This run uses the ASAP7 PDK with modified .lib files. The gates' delay, capacitance and power values were changed, so the results differ from those of the original ASAP7. The other PDK files (.lef, .gds, wire RC) are unchanged.

==> config.mk <==
export PLATFORM = asap7
export DESIGN_NAME = pwm_seq_ctrl_flat
export DESIGN_NICKNAME = d
export VERILOG_FILES = /design/src/rtl/pwm_seq_ctrl_if.sv /design/src/rtl/pwm_seq_ctrl.sv /design/src/flat_wrapper.sv
export SDC_FILE = /design/constraint.sdc
export NUM_CORES = 1
export LEC_CHECK = 0
export BC_NLDM_LIB_FILES = /design/modified/asap7sc7p5t_AO_RVT_FF_nldm_211120.lib /design/modified/asap7sc7p5t_INVBUF_RVT_FF_nldm_220122.lib /design/modified/asap7sc7p5t_OA_RVT_FF_nldm_211120.lib /design/modified/asap7sc7p5t_SIMPLE_RVT_FF_nldm_211120.lib /design/modified/asap7sc7p5t_SEQ_RVT_FF_nldm_220123.lib
export BUFFER_PORTS_ARGS = -buffer_cell BUFx4_ASAP7_75t_R
export CORE_UTILIZATION = 55
export CORNER = BC
export DETAILED_ROUTE_END_ITERATION = 7
export PLACE_DENSITY_LB_ADDON = 0.15
export SLEW_MARGIN = 20
export SYNTH_ARGS = -nofsm -noshare
export SYNTH_HDL_FRONTEND = slang
export SYNTH_SLANG_ARGS = --single-unit
export TNS_END_PERCENT = 100
==> constraint.sdc <==
# times in ps, capacitances in fF
create_clock -name clk -period 490 [get_ports clk]
set_input_delay 98 -clock clk [delete_from_list [all_inputs] [get_ports clk]]
set_output_delay 98 -clock clk [all_outputs]
set_load 10 [all_outputs]
==> src/rtl/pwm_seq_ctrl_if.sv <==
// Bus bundle for the PWM step sequencer: step-table writes, run configuration,
// run control, and the values fed to the downstream PWM core.
interface pwm_seq_ctrl_if;
  logic       cfg_we;
  logic [2:0] cfg_addr;
  logic [7:0] cfg_wdata;
  logic [2:0] cfg_bits;
  logic [7:0] cfg_hold;
  logic [2:0] cfg_last;
  logic       cfg_loop;
  logic       start;
  logic       stop;
  logic [7:0] duty_out;
  logic [2:0] bits_out;
  logic [2:0] step_idx;
  logic       busy;
  logic       done;

  modport master (
    output cfg_we, cfg_addr, cfg_wdata, cfg_bits, cfg_hold, cfg_last, cfg_loop,
    output start, stop,
    input  duty_out, bits_out, step_idx, busy, done
  );

  modport slave (
    input  cfg_we, cfg_addr, cfg_wdata, cfg_bits, cfg_hold, cfg_last, cfg_loop,
    input  start, stop,
    output duty_out, bits_out, step_idx, busy, done
  );
endinterface

==> src/rtl/pwm_seq_ctrl.sv <==
// PWM step sequencer: walks an 8-entry duty table, holding each entry for
// hold_eff PWM periods of 2**bits+1 cycles, one-shot or looping.
module pwm_seq_ctrl (
  input  logic           clk,
  input  logic           rst_n,
  pwm_seq_ctrl_if.slave  bus
);
  typedef enum logic {IDLE, RUN} state_t;

  state_t     state, state_nx;
  logic [7:0] table_q [8];

  // Shadow copies of the run configuration, taken on an accepted start
  logic [2:0] bits_r, last_r;
  logic [7:0] hold_r;
  logic       loop_r;
  logic       latch;

  logic [8:0] pcnt, pcnt_nx;
  logic [7:0] hcnt, hcnt_nx;
  logic [7:0] duty_q, duty_nx;
  logic [2:0] bits_q, bits_nx;
  logic [2:0] idx_q, idx_nx;
  logic       busy_q, busy_nx;
  logic       done_q, done_nx;

  // Period top is 2**bits_r evaluated at 9 bits so bits_r=7 gives 128 without overflow
  logic [8:0] top;
  logic [7:0] hold_m1;
  logic       period_end, step_end;

  // Derived period/step boundaries; hold of 0 behaves as 1
  always_comb begin
    top        = 9'd1 << bits_r;
    hold_m1    = (hold_r == 8'd0) ? 8'd0 : hold_r - 8'd1;
    period_end = (pcnt == top);
    step_end   = period_end && (hcnt == hold_m1);
  end

  // Next-state and next-output logic
  always_comb begin
    state_nx = state;
    pcnt_nx  = pcnt;
    hcnt_nx  = hcnt;
    duty_nx  = duty_q;
    bits_nx  = bits_q;
    idx_nx   = idx_q;
    busy_nx  = busy_q;
    done_nx  = 1'b0;
    latch    = 1'b0;
    unique case (state)
      IDLE: begin
        if (bus.start && !bus.stop) begin
          latch    = 1'b1;
          state_nx = RUN;
          duty_nx  = table_q[0];
          idx_nx   = '0;
          bits_nx  = bus.cfg_bits;
          pcnt_nx  = '0;
          hcnt_nx  = '0;
          busy_nx  = 1'b1;
        end
      end
      RUN: begin
        if (bus.stop) begin
          state_nx = IDLE;
          duty_nx  = '0;
          idx_nx   = '0;
          busy_nx  = 1'b0;
          pcnt_nx  = '0;
          hcnt_nx  = '0;
        end else if (period_end) begin
          pcnt_nx = '0;
          if (step_end) begin
            hcnt_nx = '0;
            if (idx_q < last_r) begin
              idx_nx  = idx_q + 3'd1;
              duty_nx = table_q[idx_q + 3'd1];
            end else if (loop_r) begin
              idx_nx  = '0;
              duty_nx = table_q[0];
            end else begin
              state_nx = IDLE;
              duty_nx  = '0;
              busy_nx  = 1'b0;
              done_nx  = 1'b1;
            end
          end else begin
            hcnt_nx = hcnt + 8'd1;
          end
        end else begin
          pcnt_nx = pcnt + 9'd1;
        end
      end
      default: state_nx = IDLE;
    endcase
  end

  // State register
  always_ff @(posedge clk) begin
    if (!rst_n) state <= IDLE;
    else        state <= state_nx;
  end

  // Counters, shadow configuration and registered outputs
  always_ff @(posedge clk) begin
    if (!rst_n) begin
      pcnt   <= '0;
      hcnt   <= '0;
      duty_q <= '0;
      bits_q <= '0;
      idx_q  <= '0;
      busy_q <= 1'b0;
      done_q <= 1'b0;
      bits_r <= '0;
      last_r <= '0;
      hold_r <= '0;
      loop_r <= 1'b0;
    end else begin
      pcnt   <= pcnt_nx;
      hcnt   <= hcnt_nx;
      duty_q <= duty_nx;
      bits_q <= bits_nx;
      idx_q  <= idx_nx;
      busy_q <= busy_nx;
      done_q <= done_nx;
      if (latch) begin
        bits_r <= bus.cfg_bits;
        last_r <= bus.cfg_last;
        hold_r <= bus.cfg_hold;
        loop_r <= bus.cfg_loop;
      end
    end
  end

  // Step table; loads read the pre-edge contents so a write lands at the next load
  always_ff @(posedge clk) begin
    if (!rst_n) begin
      for (int unsigned i = 0; i < 8; i++) table_q[i] <= '0;
    end else if (bus.cfg_we) begin
      table_q[bus.cfg_addr] <= bus.cfg_wdata;
    end
  end

  assign bus.duty_out = duty_q;
  assign bus.bits_out = bits_q;
  assign bus.step_idx = idx_q;
  assign bus.busy     = busy_q;
  assign bus.done     = done_q;
endmodule

==> src/flat_wrapper.sv <==
// flat-port wrapper written by rule: the top's interface ports become plain ports
module pwm_seq_ctrl_flat 
  (clk, rst_n, bus_cfg_we, bus_cfg_addr, bus_cfg_wdata, bus_cfg_bits, bus_cfg_hold, bus_cfg_last, bus_cfg_loop, bus_start, bus_stop, bus_duty_out, bus_bits_out, bus_step_idx, bus_busy, bus_done);
  pwm_seq_ctrl_if bus_i ();
  input  logic clk;
  input  logic rst_n;
  input wire logic [$bits(bus_i.cfg_we)-1:0] bus_cfg_we;
  input wire logic [$bits(bus_i.cfg_addr)-1:0] bus_cfg_addr;
  input wire logic [$bits(bus_i.cfg_wdata)-1:0] bus_cfg_wdata;
  input wire logic [$bits(bus_i.cfg_bits)-1:0] bus_cfg_bits;
  input wire logic [$bits(bus_i.cfg_hold)-1:0] bus_cfg_hold;
  input wire logic [$bits(bus_i.cfg_last)-1:0] bus_cfg_last;
  input wire logic [$bits(bus_i.cfg_loop)-1:0] bus_cfg_loop;
  input wire logic [$bits(bus_i.start)-1:0] bus_start;
  input wire logic [$bits(bus_i.stop)-1:0] bus_stop;
  output wire logic [$bits(bus_i.duty_out)-1:0] bus_duty_out;
  output wire logic [$bits(bus_i.bits_out)-1:0] bus_bits_out;
  output wire logic [$bits(bus_i.step_idx)-1:0] bus_step_idx;
  output wire logic [$bits(bus_i.busy)-1:0] bus_busy;
  output wire logic [$bits(bus_i.done)-1:0] bus_done;
  assign bus_i.cfg_we = bus_cfg_we;
  assign bus_i.cfg_addr = bus_cfg_addr;
  assign bus_i.cfg_wdata = bus_cfg_wdata;
  assign bus_i.cfg_bits = bus_cfg_bits;
  assign bus_i.cfg_hold = bus_cfg_hold;
  assign bus_i.cfg_last = bus_cfg_last;
  assign bus_i.cfg_loop = bus_cfg_loop;
  assign bus_i.start = bus_start;
  assign bus_i.stop = bus_stop;
  assign bus_duty_out = bus_i.duty_out;
  assign bus_bits_out = bus_i.bits_out;
  assign bus_step_idx = bus_i.step_idx;
  assign bus_busy = bus_i.busy;
  assign bus_done = bus_i.done;
  pwm_seq_ctrl u_core (.clk(clk), .rst_n(rst_n), .bus(bus_i));
endmodule
==> asap7_excerpts/config.mk <==
# Excerpt of asap7/config.mk
# The design's config.mk overrides what is set with ?=.
export DONT_USE_CELLS          = *x1p*_ASAP7* *xp*_ASAP7*
export DONT_USE_CELLS          += SDF* ICG*
export PLACE_DENSITY ?= 0.60
export MIN_ROUTING_LAYER       ?= M2
export MIN_CLK_ROUTING_LAYER   ?= M4
export MAX_ROUTING_LAYER       ?= M7
==> asap7_excerpts/tech.lef <==
# Excerpt of asap7/lef/asap7_tech_1x_201209.lef
LAYER M1
  TYPE ROUTING ;
  DIRECTION VERTICAL ;
  PITCH 0.036 ;
  WIDTH 0.018 ;
END M1
LAYER M2
  TYPE ROUTING ;
  DIRECTION HORIZONTAL ;
  WIDTH 0.018 ;
  PITCH 0.045 0.036 ;
END M2
LAYER M3
  TYPE ROUTING ;
  DIRECTION VERTICAL ;
  PITCH 0.036 ;
  WIDTH 0.018 ;
END M3
LAYER M4
  TYPE ROUTING ;
  DIRECTION HORIZONTAL ;
  PITCH 0.048 ;
  WIDTH 0.024 ;
END M4
LAYER M5
  TYPE ROUTING ;
  DIRECTION VERTICAL ;
  PITCH 0.048 ;
  WIDTH 0.024 ;
END M5
LAYER M6
  TYPE ROUTING ;
  DIRECTION HORIZONTAL ;
  PITCH 0.064 ;
  WIDTH 0.032 ;
END M6
LAYER M7
  TYPE ROUTING ;
  DIRECTION VERTICAL ;
  PITCH 0.064 ;
  WIDTH 0.032 ;
  TYPE ROUTING ;
  DIRECTION VERTICAL ;
END M7
# Excerpt of asap7/lef/asap7sc7p5t_28_R_1x_220121a.lef
SITE asap7sc7p5t
  CLASS CORE ;
  SIZE 0.054 BY 0.270 ;
END asap7sc7p5t
==> asap7_excerpts/setRC.tcl <==
# Excerpt of asap7/setRC.tcl
# Resistance in kohm and capacitance in fF, per um of wire. Final timing uses extracted values instead.
set_layer_rc -layer M2 -resistance 4.62311E-02 -capacitance 1.84542E-01
set_layer_rc -layer M3 -resistance 3.63251E-02 -capacitance 1.53955E-01
set_layer_rc -layer M4 -resistance 2.03083E-02 -capacitance 1.89434E-01
set_layer_rc -layer M5 -resistance 1.93005E-02 -capacitance 1.71593E-01
set_layer_rc -layer M6 -resistance 1.18619E-02 -capacitance 1.76146E-01
set_layer_rc -layer M7 -resistance 1.25311E-02 -capacitance 1.47030E-01
set_wire_rc -signal -resistance 3.23151E-02 -capacitance 1.73323E-01
set_wire_rc -clock -resistance 5.13971E-02 -capacitance 1.44549E-01
==> asap7_excerpts/modified/cells.lib <==
/* Modified .lib (not the original ASAP7 values) */
/* An excerpt, not the whole library; the values are the modified ones that the flow read. Cells:
   for some kinds of gate, the type with the most instances after synthesis of run 1. It also covers
   part of the worst setup path after synthesis of run 1. Delay tables are given for some arcs of
   that path, cut to the rows and columns near its slews and loads. Of an arc's conditions, only
   those that set its delay on the path are kept. The other tables are samples, cut to their first
   index points. Units and nominal conditions, the same in each file, are given once. Everything
   else is left out. */
/* /design/modified/asap7sc7p5t_AO_RVT_FF_nldm_211120.lib (modified) */
library (asap7sc7p5t_AO_RVT_FF_nldm_211120) {
  delay_model : table_lookup;
  capacitive_load_unit (1,ff);
  leakage_power_unit : "1pW";
  time_unit : "1ps";
  voltage_unit : "1V";
  nom_voltage : 0.77;
  lu_table_template (delay_template_7x7_x1) {
    variable_1 : input_net_transition;
    variable_2 : total_output_net_capacitance;
  }
  power_lut_template (power_template_7x7_x1) {
    variable_1 : input_transition_time;
    variable_2 : total_output_net_capacitance;
  }
  cell (AO21x1_ASAP7_75t_R) {
    area : 0.08748;
    leakage_power () {
      value : 40.1874;
    }
    pin (Y) {
      direction : output;
      function : "(A1 * A2) + (B)";
      timing () {
        related_pin : "A2";
        timing_sense : positive_unate;
        timing_type : combinational;
        cell_fall (delay_template_7x7_x1) {
          index_1 ("10, 20, 40");
          index_2 ("1.44, 2.88");
          values ( \
            "16.3748, 19.9865", \
            "18.8962, 22.5387", \
            "22.4888, 26.1681" \
          );
        }
      }
      internal_power () {
        related_pin : "B";
        when : "(!A1 * !A2)";
        rise_power (power_template_7x7_x1) {
          index_1 ("5, 10, 20");
          index_2 ("0.72, 1.44, 2.88");
          values ( \
            "0.118335, 0.123902, 0.12873", \
            "0.112653, 0.117234, 0.122231", \
            "0.109326, 0.113478, 0.118756" \
          );
        }
      }
    }
    pin (A1) {
      direction : input;
      capacitance : 0.657208;
      rise_capacitance : 0.657208;
      fall_capacitance : 0.648293;
    }
    pin (A2) {
      direction : input;
      capacitance : 0.672223;
      rise_capacitance : 0.672223;
      fall_capacitance : 0.672041;
    }
    pin (B) {
      direction : input;
      capacitance : 0.672531;
      rise_capacitance : 0.664427;
      fall_capacitance : 0.672531;
    }
  }
  cell (AOI211x1_ASAP7_75t_R) {
    area : 0.17496;
    pin (Y) {
      direction : output;
      function : "(!A1 * !B * !C) + (!A2 * !B * !C)";
      timing () {
        related_pin : "A1";
        timing_sense : negative_unate;
        timing_type : combinational;
        cell_fall (delay_template_7x7_x1) {
          index_1 ("5, 10");
          index_2 ("0.72, 1.44");
          values ( \
            "10.7331, 13.6268", \
            "11.6105, 14.5373" \
          );
        }
      }
    }
    pin (A1) {
      direction : input;
      capacitance : 0.970716;
      rise_capacitance : 0.961526;
      fall_capacitance : 0.970716;
    }
    pin (A2) {
      direction : input;
      capacitance : 1.05682;
      rise_capacitance : 1.04006;
      fall_capacitance : 1.05682;
    }
    pin (B) {
      direction : input;
      capacitance : 1.03358;
      rise_capacitance : 1.01629;
      fall_capacitance : 1.03358;
    }
    pin (C) {
      direction : input;
      capacitance : 1.12326;
      rise_capacitance : 1.12326;
      fall_capacitance : 1.12151;
    }
  }
}
/* /design/modified/asap7sc7p5t_INVBUF_RVT_FF_nldm_220122.lib (modified) */
library (asap7sc7p5t_INVBUF_RVT_FF_nldm_211120) {
  lu_table_template (delay_template_7x7_x1) {
    variable_1 : input_net_transition;
    variable_2 : total_output_net_capacitance;
  }
  cell (BUFx2_ASAP7_75t_R) {
    area : 0.0729;
    leakage_power () {
      value : 67.8433;
    }
    pin (Y) {
      direction : output;
      function : "A";
      timing () {
        related_pin : "A";
        timing_sense : positive_unate;
        timing_type : combinational;
        cell_fall (delay_template_7x7_x1) {
          index_1 ("10, 20");
          index_2 ("5.76, 11.52");
          values ( \
            "26.7098, 35.5234", \
            "30.6937, 39.4538" \
          );
        }
      }
    }
    pin (A) {
      direction : input;
      capacitance : 0.605894;
      rise_capacitance : 0.605894;
      fall_capacitance : 0.605541;
    }
  }
  cell (INVx1_ASAP7_75t_R) {
    area : 0.04374;
    leakage_power () {
      value : 12.3942;
    }
    pin (Y) {
      direction : output;
      function : "!A";
      timing () {
        related_pin : "A";
        timing_sense : negative_unate;
        timing_type : combinational;
        cell_rise (delay_template_7x7_x1) {
          index_1 ("20, 40");
          index_2 ("11.52, 23.04, 46.08");
          values ( \
            "33.2921, 59.1278, 110.989", \
            "39.4574, 65.3964, 116.969" \
          );
        }
      }
    }
    pin (A) {
      direction : input;
      capacitance : 0.50595;
      rise_capacitance : 0.505922;
      fall_capacitance : 0.50595;
    }
  }
}
/* /design/modified/asap7sc7p5t_OA_RVT_FF_nldm_211120.lib (modified) */
library (asap7sc7p5t_OA_RVT_FF_nldm_211120) {
  lu_table_template (delay_template_7x7_x1) {
    variable_1 : input_net_transition;
    variable_2 : total_output_net_capacitance;
  }
  cell (OA211x2_ASAP7_75t_R) {
    area : 0.11664;
    leakage_power () {
      value : 83.5012;
    }
    pin (Y) {
      direction : output;
      function : "(A1 * B * C) + (A2 * B * C)";
    }
    pin (A1) {
      direction : input;
      capacitance : 0.541166;
      rise_capacitance : 0.536639;
      fall_capacitance : 0.541166;
    }
    pin (A2) {
      direction : input;
      capacitance : 0.570419;
      rise_capacitance : 0.570067;
      fall_capacitance : 0.570419;
    }
    pin (B) {
      direction : input;
      capacitance : 0.437017;
      rise_capacitance : 0.437017;
      fall_capacitance : 0.430291;
    }
    pin (C) {
      direction : input;
      capacitance : 0.447261;
      rise_capacitance : 0.447261;
      fall_capacitance : 0.439142;
    }
  }
  cell (OA21x2_ASAP7_75t_R) {
    area : 0.10206;
    pin (Y) {
      direction : output;
      function : "(A1 * B) + (A2 * B)";
      timing () {
        related_pin : "B";
        timing_sense : positive_unate;
        timing_type : combinational;
        when : "(A1 * !A2)";
        cell_rise (delay_template_7x7_x1) {
          index_1 ("5, 10, 20");
          index_2 ("1.44, 2.88, 5.76");
          values ( \
            "13.3009, 15.3926, 18.9832", \
            "14.0537, 16.1442, 19.7349", \
            "15.5239, 17.6114, 21.205" \
          );
        }
      }
    }
    pin (A1) {
      direction : input;
      capacitance : 0.618357;
      rise_capacitance : 0.61012;
      fall_capacitance : 0.618357;
    }
    pin (A2) {
      direction : input;
      capacitance : 0.64849;
      rise_capacitance : 0.64849;
      fall_capacitance : 0.648421;
    }
    pin (B) {
      direction : input;
      capacitance : 0.636321;
      rise_capacitance : 0.636321;
      fall_capacitance : 0.629252;
    }
  }
}
/* /design/modified/asap7sc7p5t_SIMPLE_RVT_FF_nldm_211120.lib (modified) */
library (asap7sc7p5t_SIMPLE_RVT_FF_nldm_250407) {
  lu_table_template (delay_template_7x7) {
    variable_1 : input_net_transition;
    variable_2 : total_output_net_capacitance;
  }
  power_lut_template (power_template_7x7) {
    variable_1 : input_transition_time;
    variable_2 : total_output_net_capacitance;
  }
  cell (AND3x1_ASAP7_75t_R) {
    area : 0.08748;
    cell_leakage_power : 36.7549;
    leakage_power () {
      value : 36.7549;
    }
    pin (Y) {
      direction : output;
      function : "(A * B * C)";
      timing () {
        related_pin : "A";
        timing_sense : positive_unate;
        timing_type : combinational;
        cell_rise (delay_template_7x7) {
          index_1 ("5, 10");
          index_2 ("0.72, 1.44");
          values ( \
            "12.9879, 15.0987", \
            "14.0233, 16.1224" \
          );
        }
      }
      internal_power () {
        related_pin : "C";
        rise_power (power_template_7x7) {
          index_1 ("5, 10, 20");
          index_2 ("0.72, 1.44, 2.88");
          values ( \
            "0.336776, 0.345922, 0.356958", \
            "0.326846, 0.335893, 0.346963", \
            "0.317632, 0.323551, 0.333412" \
          );
        }
      }
    }
    pin (A) {
      direction : input;
      capacitance : 0.685988;
      rise_capacitance : 0.685043;
      fall_capacitance : 0.685988;
    }
    pin (B) {
      direction : input;
      capacitance : 0.643069;
      rise_capacitance : 0.643069;
      fall_capacitance : 0.63134;
    }
    pin (C) {
      direction : input;
      capacitance : 0.677688;
      rise_capacitance : 0.677688;
      fall_capacitance : 0.665152;
    }
  }
  cell (MAJx2_ASAP7_75t_R) {
    area : 0.13122;
    cell_leakage_power : 71.4868;
    leakage_power () {
      value : 71.4868;
    }
    pin (Y) {
      direction : output;
      function : "(A * B) + (A * C) + (B * C)";
      timing () {
        related_pin : "A";
        timing_sense : positive_unate;
        timing_type : combinational;
        cell_rise (delay_template_7x7) {
          index_1 ("5, 10");
          index_2 ("1.44, 2.88");
          values ( \
            "19.4251, 22.4305", \
            "21.1134, 24.1141" \
          );
        }
      }
    }
    pin (A) {
      direction : input;
      capacitance : 0.475264;
      rise_capacitance : 0.475264;
      fall_capacitance : 0.475044;
    }
    pin (B) {
      direction : input;
      capacitance : 0.900504;
      rise_capacitance : 0.892548;
      fall_capacitance : 0.900504;
    }
    pin (C) {
      direction : input;
      capacitance : 0.775483;
      rise_capacitance : 0.773647;
      fall_capacitance : 0.775483;
    }
  }
  cell (NAND2x1_ASAP7_75t_R) {
    area : 0.08748;
    cell_leakage_power : 36.5114;
    leakage_power () {
      value : 36.5114;
    }
    pin (Y) {
      direction : output;
      function : "(!A) + (!B)";
      timing () {
        related_pin : "A";
        timing_sense : negative_unate;
        timing_type : combinational;
        cell_rise (delay_template_7x7) {
          index_1 ("5, 10");
          index_2 ("0.72, 1.44");
          values ( \
            "8.84063, 11.1232", \
            "10.7091, 13.0053" \
          );
        }
      }
    }
    pin (A) {
      direction : input;
      capacitance : 1.10056;
      rise_capacitance : 1.10056;
      fall_capacitance : 1.06622;
    }
    pin (B) {
      direction : input;
      capacitance : 1.10216;
      rise_capacitance : 1.10052;
      fall_capacitance : 1.10216;
    }
  }
  cell (NOR2x1_ASAP7_75t_R) {
    area : 0.08748;
    cell_leakage_power : 26.1476;
    leakage_power () {
      value : 26.1476;
    }
    pin (Y) {
      direction : output;
      function : "(!A * !B)";
      timing () {
        related_pin : "A";
        timing_sense : negative_unate;
        timing_type : combinational;
        cell_rise (delay_template_7x7) {
          index_1 ("5, 10");
          index_2 ("0.72, 1.44");
          values ( \
            "8.71783, 11.145", \
            "10.2837, 12.7884" \
          );
        }
      }
    }
    pin (A) {
      direction : input;
      capacitance : 1.14391;
      rise_capacitance : 1.10539;
      fall_capacitance : 1.14391;
    }
    pin (B) {
      direction : input;
      capacitance : 1.1594;
      rise_capacitance : 1.1594;
      fall_capacitance : 1.15734;
    }
  }
  cell (OR3x1_ASAP7_75t_R) {
    area : 0.08748;
    cell_leakage_power : 46.5963;
    leakage_power () {
      value : 46.5963;
    }
    pin (Y) {
      direction : output;
      function : "(A) + (B) + (C)";
    }
    pin (A) {
      direction : input;
      capacitance : 0.647158;
      rise_capacitance : 0.647158;
      fall_capacitance : 0.645942;
    }
    pin (B) {
      direction : input;
      capacitance : 0.607055;
      rise_capacitance : 0.595445;
      fall_capacitance : 0.607055;
    }
    pin (C) {
      direction : input;
      capacitance : 0.639805;
      rise_capacitance : 0.626831;
      fall_capacitance : 0.639805;
    }
  }
  cell (OR4x1_ASAP7_75t_R) {
    area : 0.10206;
    pin (Y) {
      direction : output;
      function : "(A) + (B) + (C) + (D)";
      timing () {
        related_pin : "D";
        timing_sense : positive_unate;
        timing_type : combinational;
        cell_rise (delay_template_7x7) {
          index_1 ("40, 80");
          index_2 ("0.72, 1.44");
          values ( \
            "15.981, 17.8501", \
            "19.5232, 21.4413" \
          );
        }
      }
    }
    pin (A) {
      direction : input;
      capacitance : 0.650361;
      rise_capacitance : 0.650361;
      fall_capacitance : 0.648826;
    }
    pin (B) {
      direction : input;
      capacitance : 0.607509;
      rise_capacitance : 0.596123;
      fall_capacitance : 0.607509;
    }
    pin (C) {
      direction : input;
      capacitance : 0.606211;
      rise_capacitance : 0.593669;
      fall_capacitance : 0.606211;
    }
    pin (D) {
      direction : input;
      capacitance : 0.624139;
      rise_capacitance : 0.610503;
      fall_capacitance : 0.624139;
    }
  }
  cell (XNOR2x2_ASAP7_75t_R) {
    area : 0.16038;
    cell_leakage_power : 64.8333;
    leakage_power () {
      value : 64.8333;
    }
    pin (Y) {
      direction : output;
      function : "(A * B) + (!A * !B)";
      timing () {
        related_pin : "A";
        timing_sense : non_unate;
        timing_type : combinational;
        cell_rise (delay_template_7x7) {
          index_1 ("5, 10, 20");
          index_2 ("1.44, 2.88, 5.76");
          values ( \
            "27.1632, 30.1335, 35.4663", \
            "28.6768, 31.6542, 36.9816", \
            "31.3259, 34.2995, 39.6406" \
          );
        }
      }
    }
    pin (A) {
      direction : input;
      capacitance : 0.81168;
      rise_capacitance : 0.806873;
      fall_capacitance : 0.81168;
    }
    pin (B) {
      direction : input;
      capacitance : 0.760755;
      rise_capacitance : 0.760755;
      fall_capacitance : 0.688663;
    }
  }
}
/* /design/modified/asap7sc7p5t_SEQ_RVT_FF_nldm_220123.lib (modified) */
library (asap7sc7p5t_SEQ_RVT_FF_nldm_220123) {
  lu_table_template (delay_template_7x7) {
    variable_1 : input_net_transition;
    variable_2 : total_output_net_capacitance;
  }
  power_lut_template (passive_power_template_7x1) {
    variable_1 : input_transition_time;
  }
  cell (DFFHQNx1_ASAP7_75t_R) {
    area : 0.2916;
    leakage_power () {
      value : 99.4607;
    }
    pin (QN) {
      direction : output;
      function : "IQN";
      timing () {
        related_pin : "CLK";
        timing_sense : non_unate;
        timing_type : rising_edge;
        cell_fall (delay_template_7x7) {
          index_1 ("5, 10");
          index_2 ("0.72, 1.44, 2.88");
          values ( \
            "34.7987, 38.6521, 44.8907", \
            "36.4457, 40.3025, 46.5426" \
          );
        }
      }
    }
    pin (CLK) {
      direction : input;
      capacitance : 0.396728;
      rise_capacitance : 0.393261;
      fall_capacitance : 0.396728;
      internal_power () {
        when : "(!D * !QN)";
        fall_power (passive_power_template_7x1) {
          index_1 ("5, 10");
          values ( \
            "0.47446, 0.47063" \
          );
        }
      }
    }
    pin (D) {
      direction : input;
      capacitance : 0.472226;
      rise_capacitance : 0.472226;
      fall_capacitance : 0.470635;
    }
    ff (IQN,IQNN) {
      clocked_on : "CLK";
      next_state : "!D";
    }
  }
}
(results with the modified .lib)
# [Use of the excerpt's cells after synthesis of run 1]
[synth_cell_usage] lib_cell="INVx1" n=111 total_area_um2=4.855
[synth_cell_usage] lib_cell="DFFHQNx1" n=110 total_area_um2=32.076
[synth_cell_usage] lib_cell="AND3x1" n=100 total_area_um2=8.748
[synth_cell_usage] lib_cell="AO21x1" n=85 total_area_um2=7.436
[synth_cell_usage] lib_cell="NAND2x1" n=43 total_area_um2=3.762
[synth_cell_usage] lib_cell="OA211x2" n=41 total_area_um2=4.782
[synth_cell_usage] lib_cell="BUFx2" n=28 total_area_um2=2.041
[synth_cell_usage] lib_cell="OR3x1" n=22 total_area_um2=1.925
[synth_cell_usage] lib_cell="NOR2x1" n=13 total_area_um2=1.137
[synth_cell_usage] lib_cell="XNOR2x2" n=12 total_area_um2=1.925
[synth_cell_usage] lib_cell="OA21x2" n=12 total_area_um2=1.225
[synth_cell_usage] lib_cell="OR4x1" n=7 total_area_um2=0.714
[synth_cell_usage] lib_cell="AOI211x1" n=6 total_area_um2=1.050
[synth_cell_usage] lib_cell="MAJx2" n=2 total_area_um2=0.262
[synth_cell_usage] lib_cell="other types (23)" n=110 total_area_um2=13.253
[synth_cell_usage] lib_cell="total" n=702 total_area_um2=85.191

# [Cell delays on the worst setup path before layout of run 1]
# OpenSTA, ideal clock, no wires.
[synth_path_start] kind="flip-flop to flip-flop" launch_clk_at_ps=0.0
[synth_arcs] lib_cell="DFFHQNx1" arc="CLK to QN" edge_in_out="rise to fall" input_transition_ps=0.0 output_load_fF=0.61 cell_delay_ps=32.5 t_out_ps=32.5
[synth_arcs] lib_cell="BUFx2" arc="A to Y" edge_in_out="fall to fall" input_transition_ps=13.1 output_load_fF=5.95 cell_delay_ps=28.3 t_out_ps=60.8
[synth_arcs] lib_cell="INVx1" arc="A to Y" edge_in_out="fall to rise" input_transition_ps=22.6 output_load_fF=14.17 cell_delay_ps=40.0 t_out_ps=100.8
[synth_arcs] lib_cell="OR4x1" arc="D to Y" edge_in_out="rise to rise" input_transition_ps=73.8 output_load_fF=1.22 cell_delay_ps=20.3 t_out_ps=121.1
[synth_arcs] lib_cell="AO31x2" arc="A3 to Y" edge_in_out="rise to rise" input_transition_ps=9.6 output_load_fF=0.96 cell_delay_ps=15.1 t_out_ps=136.2
[synth_arcs] lib_cell="AOI211x1" arc="A1 to Y" edge_in_out="rise to fall" input_transition_ps=8.1 output_load_fF=1.28 cell_delay_ps=13.5 t_out_ps=149.7
[synth_arcs] lib_cell="AO21x1" arc="A2 to Y" edge_in_out="fall to fall" input_transition_ps=20.6 output_load_fF=1.92 cell_delay_ps=20.2 t_out_ps=169.9
[synth_arcs] lib_cell="BUFx2" arc="A to Y" edge_in_out="fall to fall" input_transition_ps=12.5 output_load_fF=8.03 cell_delay_ps=31.2 t_out_ps=201.1
[synth_arcs] lib_cell="AOI21x1" arc="A2 to Y" edge_in_out="fall to rise" input_transition_ps=28.9 output_load_fF=6.02 cell_delay_ps=25.8 t_out_ps=226.9
[synth_arcs] lib_cell="AO31x2" arc="B to Y" edge_in_out="rise to rise" input_transition_ps=40.0 output_load_fF=4.24 cell_delay_ps=30.4 t_out_ps=257.3
[synth_arcs] lib_cell="OA21x2" arc="B to Y" edge_in_out="rise to rise" input_transition_ps=17.9 output_load_fF=0.47 cell_delay_ps=13.8 t_out_ps=271.1
[synth_capture] arrival_ps=271.1 required_ps=473.9 setup_slack_ps=202.8

(results with the modified .lib)
==> flow_summary.json, run 1 <==
{
  "final-seq-area_um2": 32.1,
  "dp_slack_ps": 190,
  "cts.path.max_buffers": 2,
  "ys_types": 37,
  "rsz0062_at_grt": "no",
  "cts_tree": "built",
  "final.setup.worst_slack_ps": 132,
  "core_area_um2": 150,
  "crit_arrival_ps": 260,
  "area_delta_synth_final_pct": 7.44,
  "multiInputGateArea_um2": 45.1,
  "power.leakage_nw": 37.7,
  "path_clk_slew_ps": 27,
  "power_density_mw_per_mm2": 5630,
  "h-tree-depth": 3,
  "post-synth-top-count-cell": "INVx1",
  "gp_congestion": 0.582,
  "timing.critical_path.to_type": "primary output",
  "required_ps": 392,
  "cp-start-kind": "flip-flop",
  "period_share_pct": 73.1,
  "fin_total_pwr_mw": 0.515,
  "synth_top_area_cell": "DFFHQNx1",
  "die_x_um": 14.4,
  "die_y_um": 14.4,
  "grt_pass1_wl_mm": 2.76,
  "period_minus_slack_ps": 358,
  "tns_ps": 0,
  "cts_sinks": 110,
  "synth_area_um2": 85.2,
  "cts_buffers": 9,
  "overflow": 0,
  "tightest_slew_ps": 168,
  "start_util_pct": 56.7,
  "ys_seq_elements": 110,
  "postLayoutCoreUtil_pct": 60.9,
  "drive_gt1_share_pct": 25.5,
  "drtIter0Drc": 148,
  "drt-pass1-iter-count": 4,
  "pwr-share-comb_pct": 22.5,
  "detail_route.vias_per_cell": 7.71,
  "wl_per_cell_um": 2.12,
  "detail_route.wirelength_mm": 1.74,
  "postRouteAntennaNets": 0,
  "yosysWarnings": 1,
  "final-setup-viol-count": 0,
  "finClkSkew_ps": 4.23,
  "wl_m4_um": 158,
  "async_flop_share_pct": 0,
  "fmax_mhz": 2790,
  "nFillCells": 828,
  "p_int_mw": 0.341,
  "synth.net_count": 733,
  "ys_dominant_reg_cell": "DFFHQNx1",
  "die_area_um2": 209,
  "hold_violations": 0,
  "grt_pass1_vias": 5613,
  "p_sw_share_pct": 33.9,
  "timing_worst_setup_path_type": "reg -> out",
  "synthCells": 702,
  "nets": 757,
  "ys_seq_area_share_pct": 37.7,
  "core.rowCount": 45,
  "portBuffers": 46,
  "m2Wirelength_um": 660,
  "maxSlewHeadroom_pct": 47.6,
  "yosysTopAreaCellShare_pct": 37.7,
  "syn_avg_cell_area_um2": 0.121,
  "insertedDiodeCount": 0,
  "final_max_slew_viol_count": 0,
  "status": "finished clean",
  "hold_path_class": "reg -> reg",
  "drcViolationCount": 0,
  "switching_power_mw": 0.175,
  "holdBufCountCts": 0,
  "dpl.hpwl_mm": 1.25,
  "wl_m3_um": 891,
  "post_cts_resize_count": 0,
  "clkLatencyLatePin_ps": 65,
  "power.share.clock_pct": 30.9,
  "pwr-share-seq_pct": 46.6,
  "cts_setup_buffers": 0,
  "ios": 47,
  "maxCapViolations": 0,
  "cts_root_buf": "BUFx4",
  "critPathMaxFanout": 19,
  "synthTopCellsByCount": "INVx1 (111), DFFHQNx1 (110), AND3x1 (100), AO21x1 (85), NAND2x1 (43)",
  "dr_total_vias": 6322,
  "peakVddDrop_mv": 1.80,
  "grt_max_degree": 58,
  "grt_use_total_pct": 10.2,
  "synthTopCellsByArea": "DFFHQNx1 (38%), AND3x1 (10%), AO21x1 (8.7%), INVx1 (5.7%), OA211x2 (5.6%)"
}
[sequential cells by signal (all words and copies together) (netlist names)]
register,count
u_core.bus.busy,1
u_core.table_q,64
u_core.last_r,3
u_core.bus.bits_out,1
u_core.loop_r,1
u_core.hcnt,8
u_core.hold_r,8
u_core.bus.duty_out,8
u_core.bus.done,1
u_core.bits_r,2
u_core.state,1
u_core.bus.step_idx,3
u_core.pcnt,9
[per-layer routing]
layer  vias up  part of all wire, %  global-route usage [%]
M7           -                    0                       0
M4          38                  9.1                    2.83
M1        2480                    -                       -
M2        3428                   38                    23.2
M3         376                   51                    21.4
M5           0                  1.6                    1.63
M6           0                    0                       0
[worst max-delay path: stages, from the launching register on]
cell and delay, ps:
DFFHQNx1 91, INVx1 46, BUFx4 53
[power groups by stage]
stage	Clock [mW]	Combinational [mW]	Sequential (mW)
after CTS	0.161	0.116	0.240
after detailed placement	0	0.115	0.249
after global routing	0.169	0.121	0.241
after global placement	0	0.114	0.249
after floorplan	0	0.102	0.243
final	0.159	0.116	0.240
[kinds of logic (layout without fill, tap and decap cells)]
| kind of cell | after synthesis | count (layout) | share of synthesized area [%] |
|---|---|---|---|
| adder cells (fa/ha/maj) | 2 | 2 | 0.308 |
| flip-flops | 110 | 110 | 37.7 |
| buffers and inverters | 146 | 174 | 9.38 |
| XOR/XNOR | 14 | 14 | 2.64 |
| AND/OR/NAND/NOR | 241 | 241 | 25.9 |
| AO/OA/AOI/OAI | 189 | 189 | 24.1 |
[layout by cell type, fill, tap and decap left out, types with 5 or more instances in the layout]
cell / n
AO21x1: 85
AND4x1: 5
OR4x1: 7
NAND2x1: 43
AOI211x1: 6
OR2x2: 5
NOR2x1: 13
AO32x1: 11
AOI21x1: 11
OA21x2: 12
OA211x2: 41
BUFx4: 55
OR3x1: 22
AND3x1: 100
XNOR2x2: 12
INVx1: 112
AND4x2: 5
AND2x2: 28
DFFHQNx1: 110
OR3x4: 5
OAI21x1: 7
OA222x2: 6
[cell type report]
type	count	area share [%]
flip-flops and latches	110	35.0
repair buffers	48	5.32
clock buffers	11	1.61
well taps	90	2.87
clock inverters	4	0.558
inverters	111	5.30
multi-input cells	446	49.3
[final timing paths]
check	from	endpoint	slack (ps)	cells after the start
max	u_core.bus.step_idx[0]	bus_step_idx[0]	132	2
max reg2reg	u_core.hold_r[0]	u_core.bus.duty_out[5]	190	8
min reg2reg	u_core.pcnt[8]	u_core.pcnt[8]	48	2
min	u_core.pcnt[8]	u_core.pcnt[8]	48	2
[stage by stage]
stage	cell area, um^2	cells	hold WS, ps
after floorplan	85.2	702	46.2
after global placement	89.6	805	47.2
after detailed placement	89.6	805	47.3
after CTS	91.5	820	48.2
after global routing	91.5	820	50.5
final	91.5	820	47.9
(Power assumes the default switching activity.)
==> inputs of run 2 (changes only) <==
Clock period 490 ps to 370 ps, I/O delays scaled along.
(results with the modified .lib)
==> flow_summary.json, run 2 (synthesis gave the netlist of run 1 again) <==
{
  "tightest_slew_ps": 176,
  "cp_num_buf_inv": 3,
  "overflow": 0,
  "dpl.hpwl_mm": 1.23,
  "crit_family": "flip-flops",
  "drive_gt1_share_pct": 25.8,
  "worstSetupStartpoint": "u_core.bus.step_idx[1]",
  "top_register": "u_core.table_q",
  "rr_startpoint": "u_core.hold_r[0]",
  "gp_congestion": 0.598,
  "wl_per_cell_um": 2.11,
  "cts_tree": "built",
  "cts_setup_buffers": 0,
  "top_usage_layer": "M2",
  "crit_arrival_ps": 249,
  "hold_violations": 0,
  "core_area_um2": 150,
  "ios": 47,
  "cts_buffers": 9,
  "portBuffers": 46,
  "h-tree-depth": 3,
  "m2_usage_pct": 22.9,
  "largest_reg_flops": 64,
  "cts_root_buf": "BUFx4",
  "tns_ps": 0,
  "maxSlewHeadroom_pct": 45.1,
  "start_util_pct": 56.7,
  "drt-pass1-iter-count": 4,
  "drcViolationCount": 0,
  "grt_pass1_vias": 5738,
  "dr_total_vias": 6270,
  "final-setup-viol-count": 0,
  "reg2reg_to": "u_core.bus.duty_out[0]",
  "status": "finished clean",
  "core.rowCount": 45,
  "detail_route.wirelength_mm": 1.74,
  "fmax_mhz": 3090,
  "holdCritStartpoint": "bus_cfg_hold[7]",
  "required_ps": 296,
  "rsz0062_at_grt": "no",
  "area_delta_synth_final_pct": 8.11,
  "final_max_slew_viol_count": 0,
  "peakVddDrop_mv": 2.59,
  "hold_path_class": "in -> reg",
  "final_cell_mix": "INVx1 (112), DFFHQNx1 (110), AND3x1 (100), AO21x1 (85), BUFx4 (55)",
  "worst_setup_path_endpoint": "bus_step_idx[1]",
  "critPathMaxFanout": 19,
  "cts_sinks": 110,
  "r2r_cells": 8,
  "cpMaxStageDelayCell": "DFFHQNx1",
  "clkLatencyLatePin_ps": 65,
  "nets": 759,
  "cp.depth": 3,
  "die_x_um": 14.4,
  "holdBufCountCts": 0,
  "cts.path.max_buffers": 2,
  "holdWs_ps": 32.1,
  "timing.critical_path.to_type": "primary output",
  "die_y_um": 14.4,
  "die_area_um2": 209,
  "grt_use_total_pct": 10.3,
  "postRouteAntennaNets": 0,
  "period_minus_slack_ps": 323,
  "final_common_cell": "INVx1",
  "worst_path_largest_cell_delay_ps": 90,
  "detail_route.vias_per_cell": 7.62,
  "path_clk_slew_ps": 25,
  "cp-start-kind": "flip-flop",
  "maxCapViolations": 0,
  "timing_worst_setup_path_type": "reg -> out",
  "rrSetupSlack_ps": 74,
  "post_cts_resize_count": 0,
  "grt_max_degree": 52,
  "power_density_mw_per_mm2": 7530,
  "path_cells": "INVx1 > BUFx3 > BUFx4",
  "m3_usage_pct": 21.9,
  "power.leakage_nw": 38.0,
  "drtIter0Drc": 201,
  "insertedDiodeCount": 0,
  "period_share_pct": 87.4,
  "m4_usage_pct": 3.04,
  "grt_pass1_wl_mm": 2.82,
  "top_regs": "u_core.table_q (64), u_core.pcnt (9)",
  "finClkSkew_ps": 4.03
}
## run 2: cell count changes in the layout (fill, tap and decap cells not counted), sizes merged
cell / before / now
INV: 114 / 113
CKINVDC: 1 / 2
BUF: 59 / 62
## run 2: per-stage QoR
step	setup slack (ps)	std cells	instance area, um^2	total power, mW	util, %
after floorplan	82.8	702	85.2	0.456	-
after global placement	77.4	807	89.7	0.480	59.7
after detailed placement	72.0	807	89.7	0.481	59.7
after CTS	47.6	823	92.1	0.695	61.3
after global routing	36.5	823	92.1	0.715	61.3
final	46.7	823	92.1	0.694	61.3
## run 2: routing by layer
layer	wire length [um]	vias to the layer above	share of wire (%)
M1	-	2485	-
M2	652	3391	37
M3	903	357	52
M4	151	37	8.7
M5	32	0	1.8
M6	0	0	0
M7	0	-	0
## run 2: worst min path at each step
stage | to | slack, ps | cells after the start
3_3_place_gp | u_core.pcnt[8] | 47 | 2
2_1_floorplan | u_core.pcnt[8] | 46 | 2
3_5_place_dp | u_core.pcnt[8] | 48 | 2
4_1_cts | u_core.hold_r[4] | 29 | 2
5_1_grt | u_core.hold_r[4] | 27 | 2
6_report | u_core.hold_r[7] | 32 | 2
## run 2: worst register-to-register path, delay by kind of cell (launching register included)
family	cells	stage delay, ps
simple gates	6	187
compound gates	2	44
flops	1	67
## run 2: final cells by class
type | count | area [um^2]
Clock inverter | 4 | 0.787
Multi-Input combinational cell | 446 | 45.1
Clock buffer | 12 | 1.59
Timing Repair Buffer | 50 | 5.04
Fill cell | 811 | 58.1
Tap cell | 90 | 2.62
Sequential cell | 110 | 32.1
Inverter | 111 | 4.86
## run 2: report_power, final
part | internal (mW) | total, mW | switching (mW)
clock | 0.0892 | 0.223 | 0.133
sequential | 0.303 | 0.317 | 0.0147
combinational | 0.0657 | 0.154 | 0.0881
==> inputs of run 3 (changes only) <==
Settings changed: ABC_AREA set to 0, CAP_MARGIN set to 20, CORE_MARGIN set to 0.75.
(results with the modified .lib)
==> flow_summary.json, run 3 (synthesis gave the netlist of run 1 again) <==
{
  "cts_sinks": 110,
  "cts.path.max_buffers": 2,
  "finalInstanceArea_um2": 92.7,
  "finClkSkew_ps": 4.02,
  "finalNonFillerCells": 824,
  "rr_startpoint": "u_core.hold_r[0]",
  "tns_ps": 0,
  "maxCapViolations": 0,
  "gp_congestion": 0.569,
  "critPathMaxFanout": 12,
  "drcViolationCount": 0,
  "tightest_slew_ps": 171,
  "postRouteAntennaNets": 0,
  "post_cts_resize_count": 0,
  "maxSlewHeadroom_pct": 46.5,
  "rsz0062_at_grt": "no",
  "grt_pass1_vias": 5792,
  "overflow": 0,
  "reg2reg_to": "u_core.bus.duty_out[0]",
  "final_cell_mix": "INVx1 (111), DFFHQNx1 (110), AND3x1 (100), AO21x1 (85), BUFx4 (55)",
  "peakVddDrop_mv": 3.02,
  "detail_route.vias_per_cell": 7.63,
  "power_density_mw_per_mm2": 7830,
  "core_area_um2": 151,
  "drive_gt1_share_pct": 26.0,
  "holdBufCountCts": 0,
  "final.setup.worst_slack_ps": 66.9,
  "grt_use_total_pct": 10.8,
  "period_minus_slack_ps": 303,
  "hold_violations": 0,
  "insertedDiodeCount": 0,
  "wl_per_cell_um": 2.06,
  "start_util_pct": 56.5,
  "portBuffers": 46,
  "grt_max_degree": 53,
  "cts_root_buf": "BUFx4",
  "cp-start-kind": "flip-flop",
  "dp_slack_ps": 71.1,
  "largest_reg_flops": 64,
  "path_clk_slew_ps": 26,
  "dr_total_vias": 6290,
  "nets": 760,
  "final_common_cell": "INVx1",
  "grt_pass1_wl_mm": 2.71,
  "cpMaxStageDelayCell": "DFFHQNx1",
  "worst_path_largest_cell_delay_ps": 77,
  "nFillCells": 777,
  "top_regs": "u_core.table_q (64), u_core.pcnt (9)",
  "h-tree-depth": 3,
  "final-setup-viol-count": 0,
  "die_x_um": 13.9,
  "die_area_um2": 194,
  "core.rowCount": 45,
  "area_delta_synth_final_pct": 8.80,
  "worst_setup_path_endpoint": "bus_step_idx[1]",
  "rrSetupSlack_ps": 74,
  "final_max_slew_viol_count": 0,
  "power.leakage_nw": 38.5,
  "clkLatencyLatePin_ps": 65,
  "required_ps": 296,
  "worstSetupStartpoint": "u_core.bus.step_idx[1]",
  "ios": 47,
  "status": "finished clean",
  "timing.critical_path.to_type": "primary output",
  "period_share_pct": 81.9,
  "die_y_um": 13.9,
  "fmax_mhz": 3300,
  "dp.cells": 808,
  "dpl.hpwl_mm": 1.21,
  "timing_worst_setup_path_type": "reg -> out",
  "detail_route.wirelength_mm": 1.69,
  "crit_arrival_ps": 229,
  "cts_buffers": 9,
  "hold_path_class": "in -> reg",
  "top_register": "u_core.table_q",
  "path_cells": "INVx1 > BUFx3 > BUFx4",
  "dpl-instance-area_um2": 89.9,
  "cts_setup_buffers": 0,
  "cts_tree": "built",
  "r2r_cells": 8,
  "drtIter0Drc": 163,
  "drt-pass1-iter-count": 4
}
-- run 3: metrics by stage --
stage          utilization, %  hold WS, ps  power, mW
4_1_cts                  61.4         30.2      0.728
5_1_grt                  61.4         27.4      0.747
6_report                 61.4         32.2      0.726
3_3_place_gp             59.6         47.4      0.480
3_5_place_dp             59.6         47.6      0.482
2_1_floorplan               -         46.2      0.456
-- run 3: critical path: cells and delay by family, from the launching register on --
kind,cells,cell delay (ps)
buffers and inverters,3,81
DFF,1,77
-- run 3: cell type report --
type / count / area [um^2] / share of cell area (%)
Timing Repair Buffer: 51 / 5.19 / 5.60
Clock inverter: 3 / 0.787 / 0.849
Clock buffer: 13 / 2.03 / 2.19
Tap cell: 90 / 2.62 / 2.83
Inverter: 111 / 4.86 / 5.24
Sequential cell: 110 / 32.1 / 34.6
Multi-Input combinational cell: 446 / 45.1 / 48.7
-- run 3: how the worst min path moves through the flow --
| stage | cells past startpoint | from | end | slack, ps |
|---|---|---|---|---|
| 2_1_floorplan | 2 | u_core.pcnt[8] | u_core.pcnt[8] | 46 |
| 3_3_place_gp | 2 | u_core.pcnt[8] | u_core.pcnt[8] | 47 |
| 3_5_place_dp | 2 | u_core.pcnt[8] | u_core.pcnt[8] | 48 |
| 4_1_cts | 2 | bus_cfg_bits[0] | u_core.bits_r[0] | 30 |
| 5_1_grt | 2 | bus_cfg_loop | u_core.loop_r | 27 |
| 6_report | 2 | bus_cfg_hold[5] | u_core.hold_r[5] | 32 |
-- run 3: layer usage --
layer	up-vias	routed length (um)	track usage (%)
M7	-	0	0
M3	378	859	22.7
M5	0	40	2.79
M1	2487	-	-
M6	0	0	0
M4	44	129	2.52
M2	3381	664	24.2
-- run 3: where the power goes --
group	leakage (nW)	internal (mW)	total [mW]	switching [mW]
logic	25.1	0.0658	0.154	0.0879
registers	11.9	0.303	0.317	0.0146
clock network	1.50	0.117	0.255	0.137
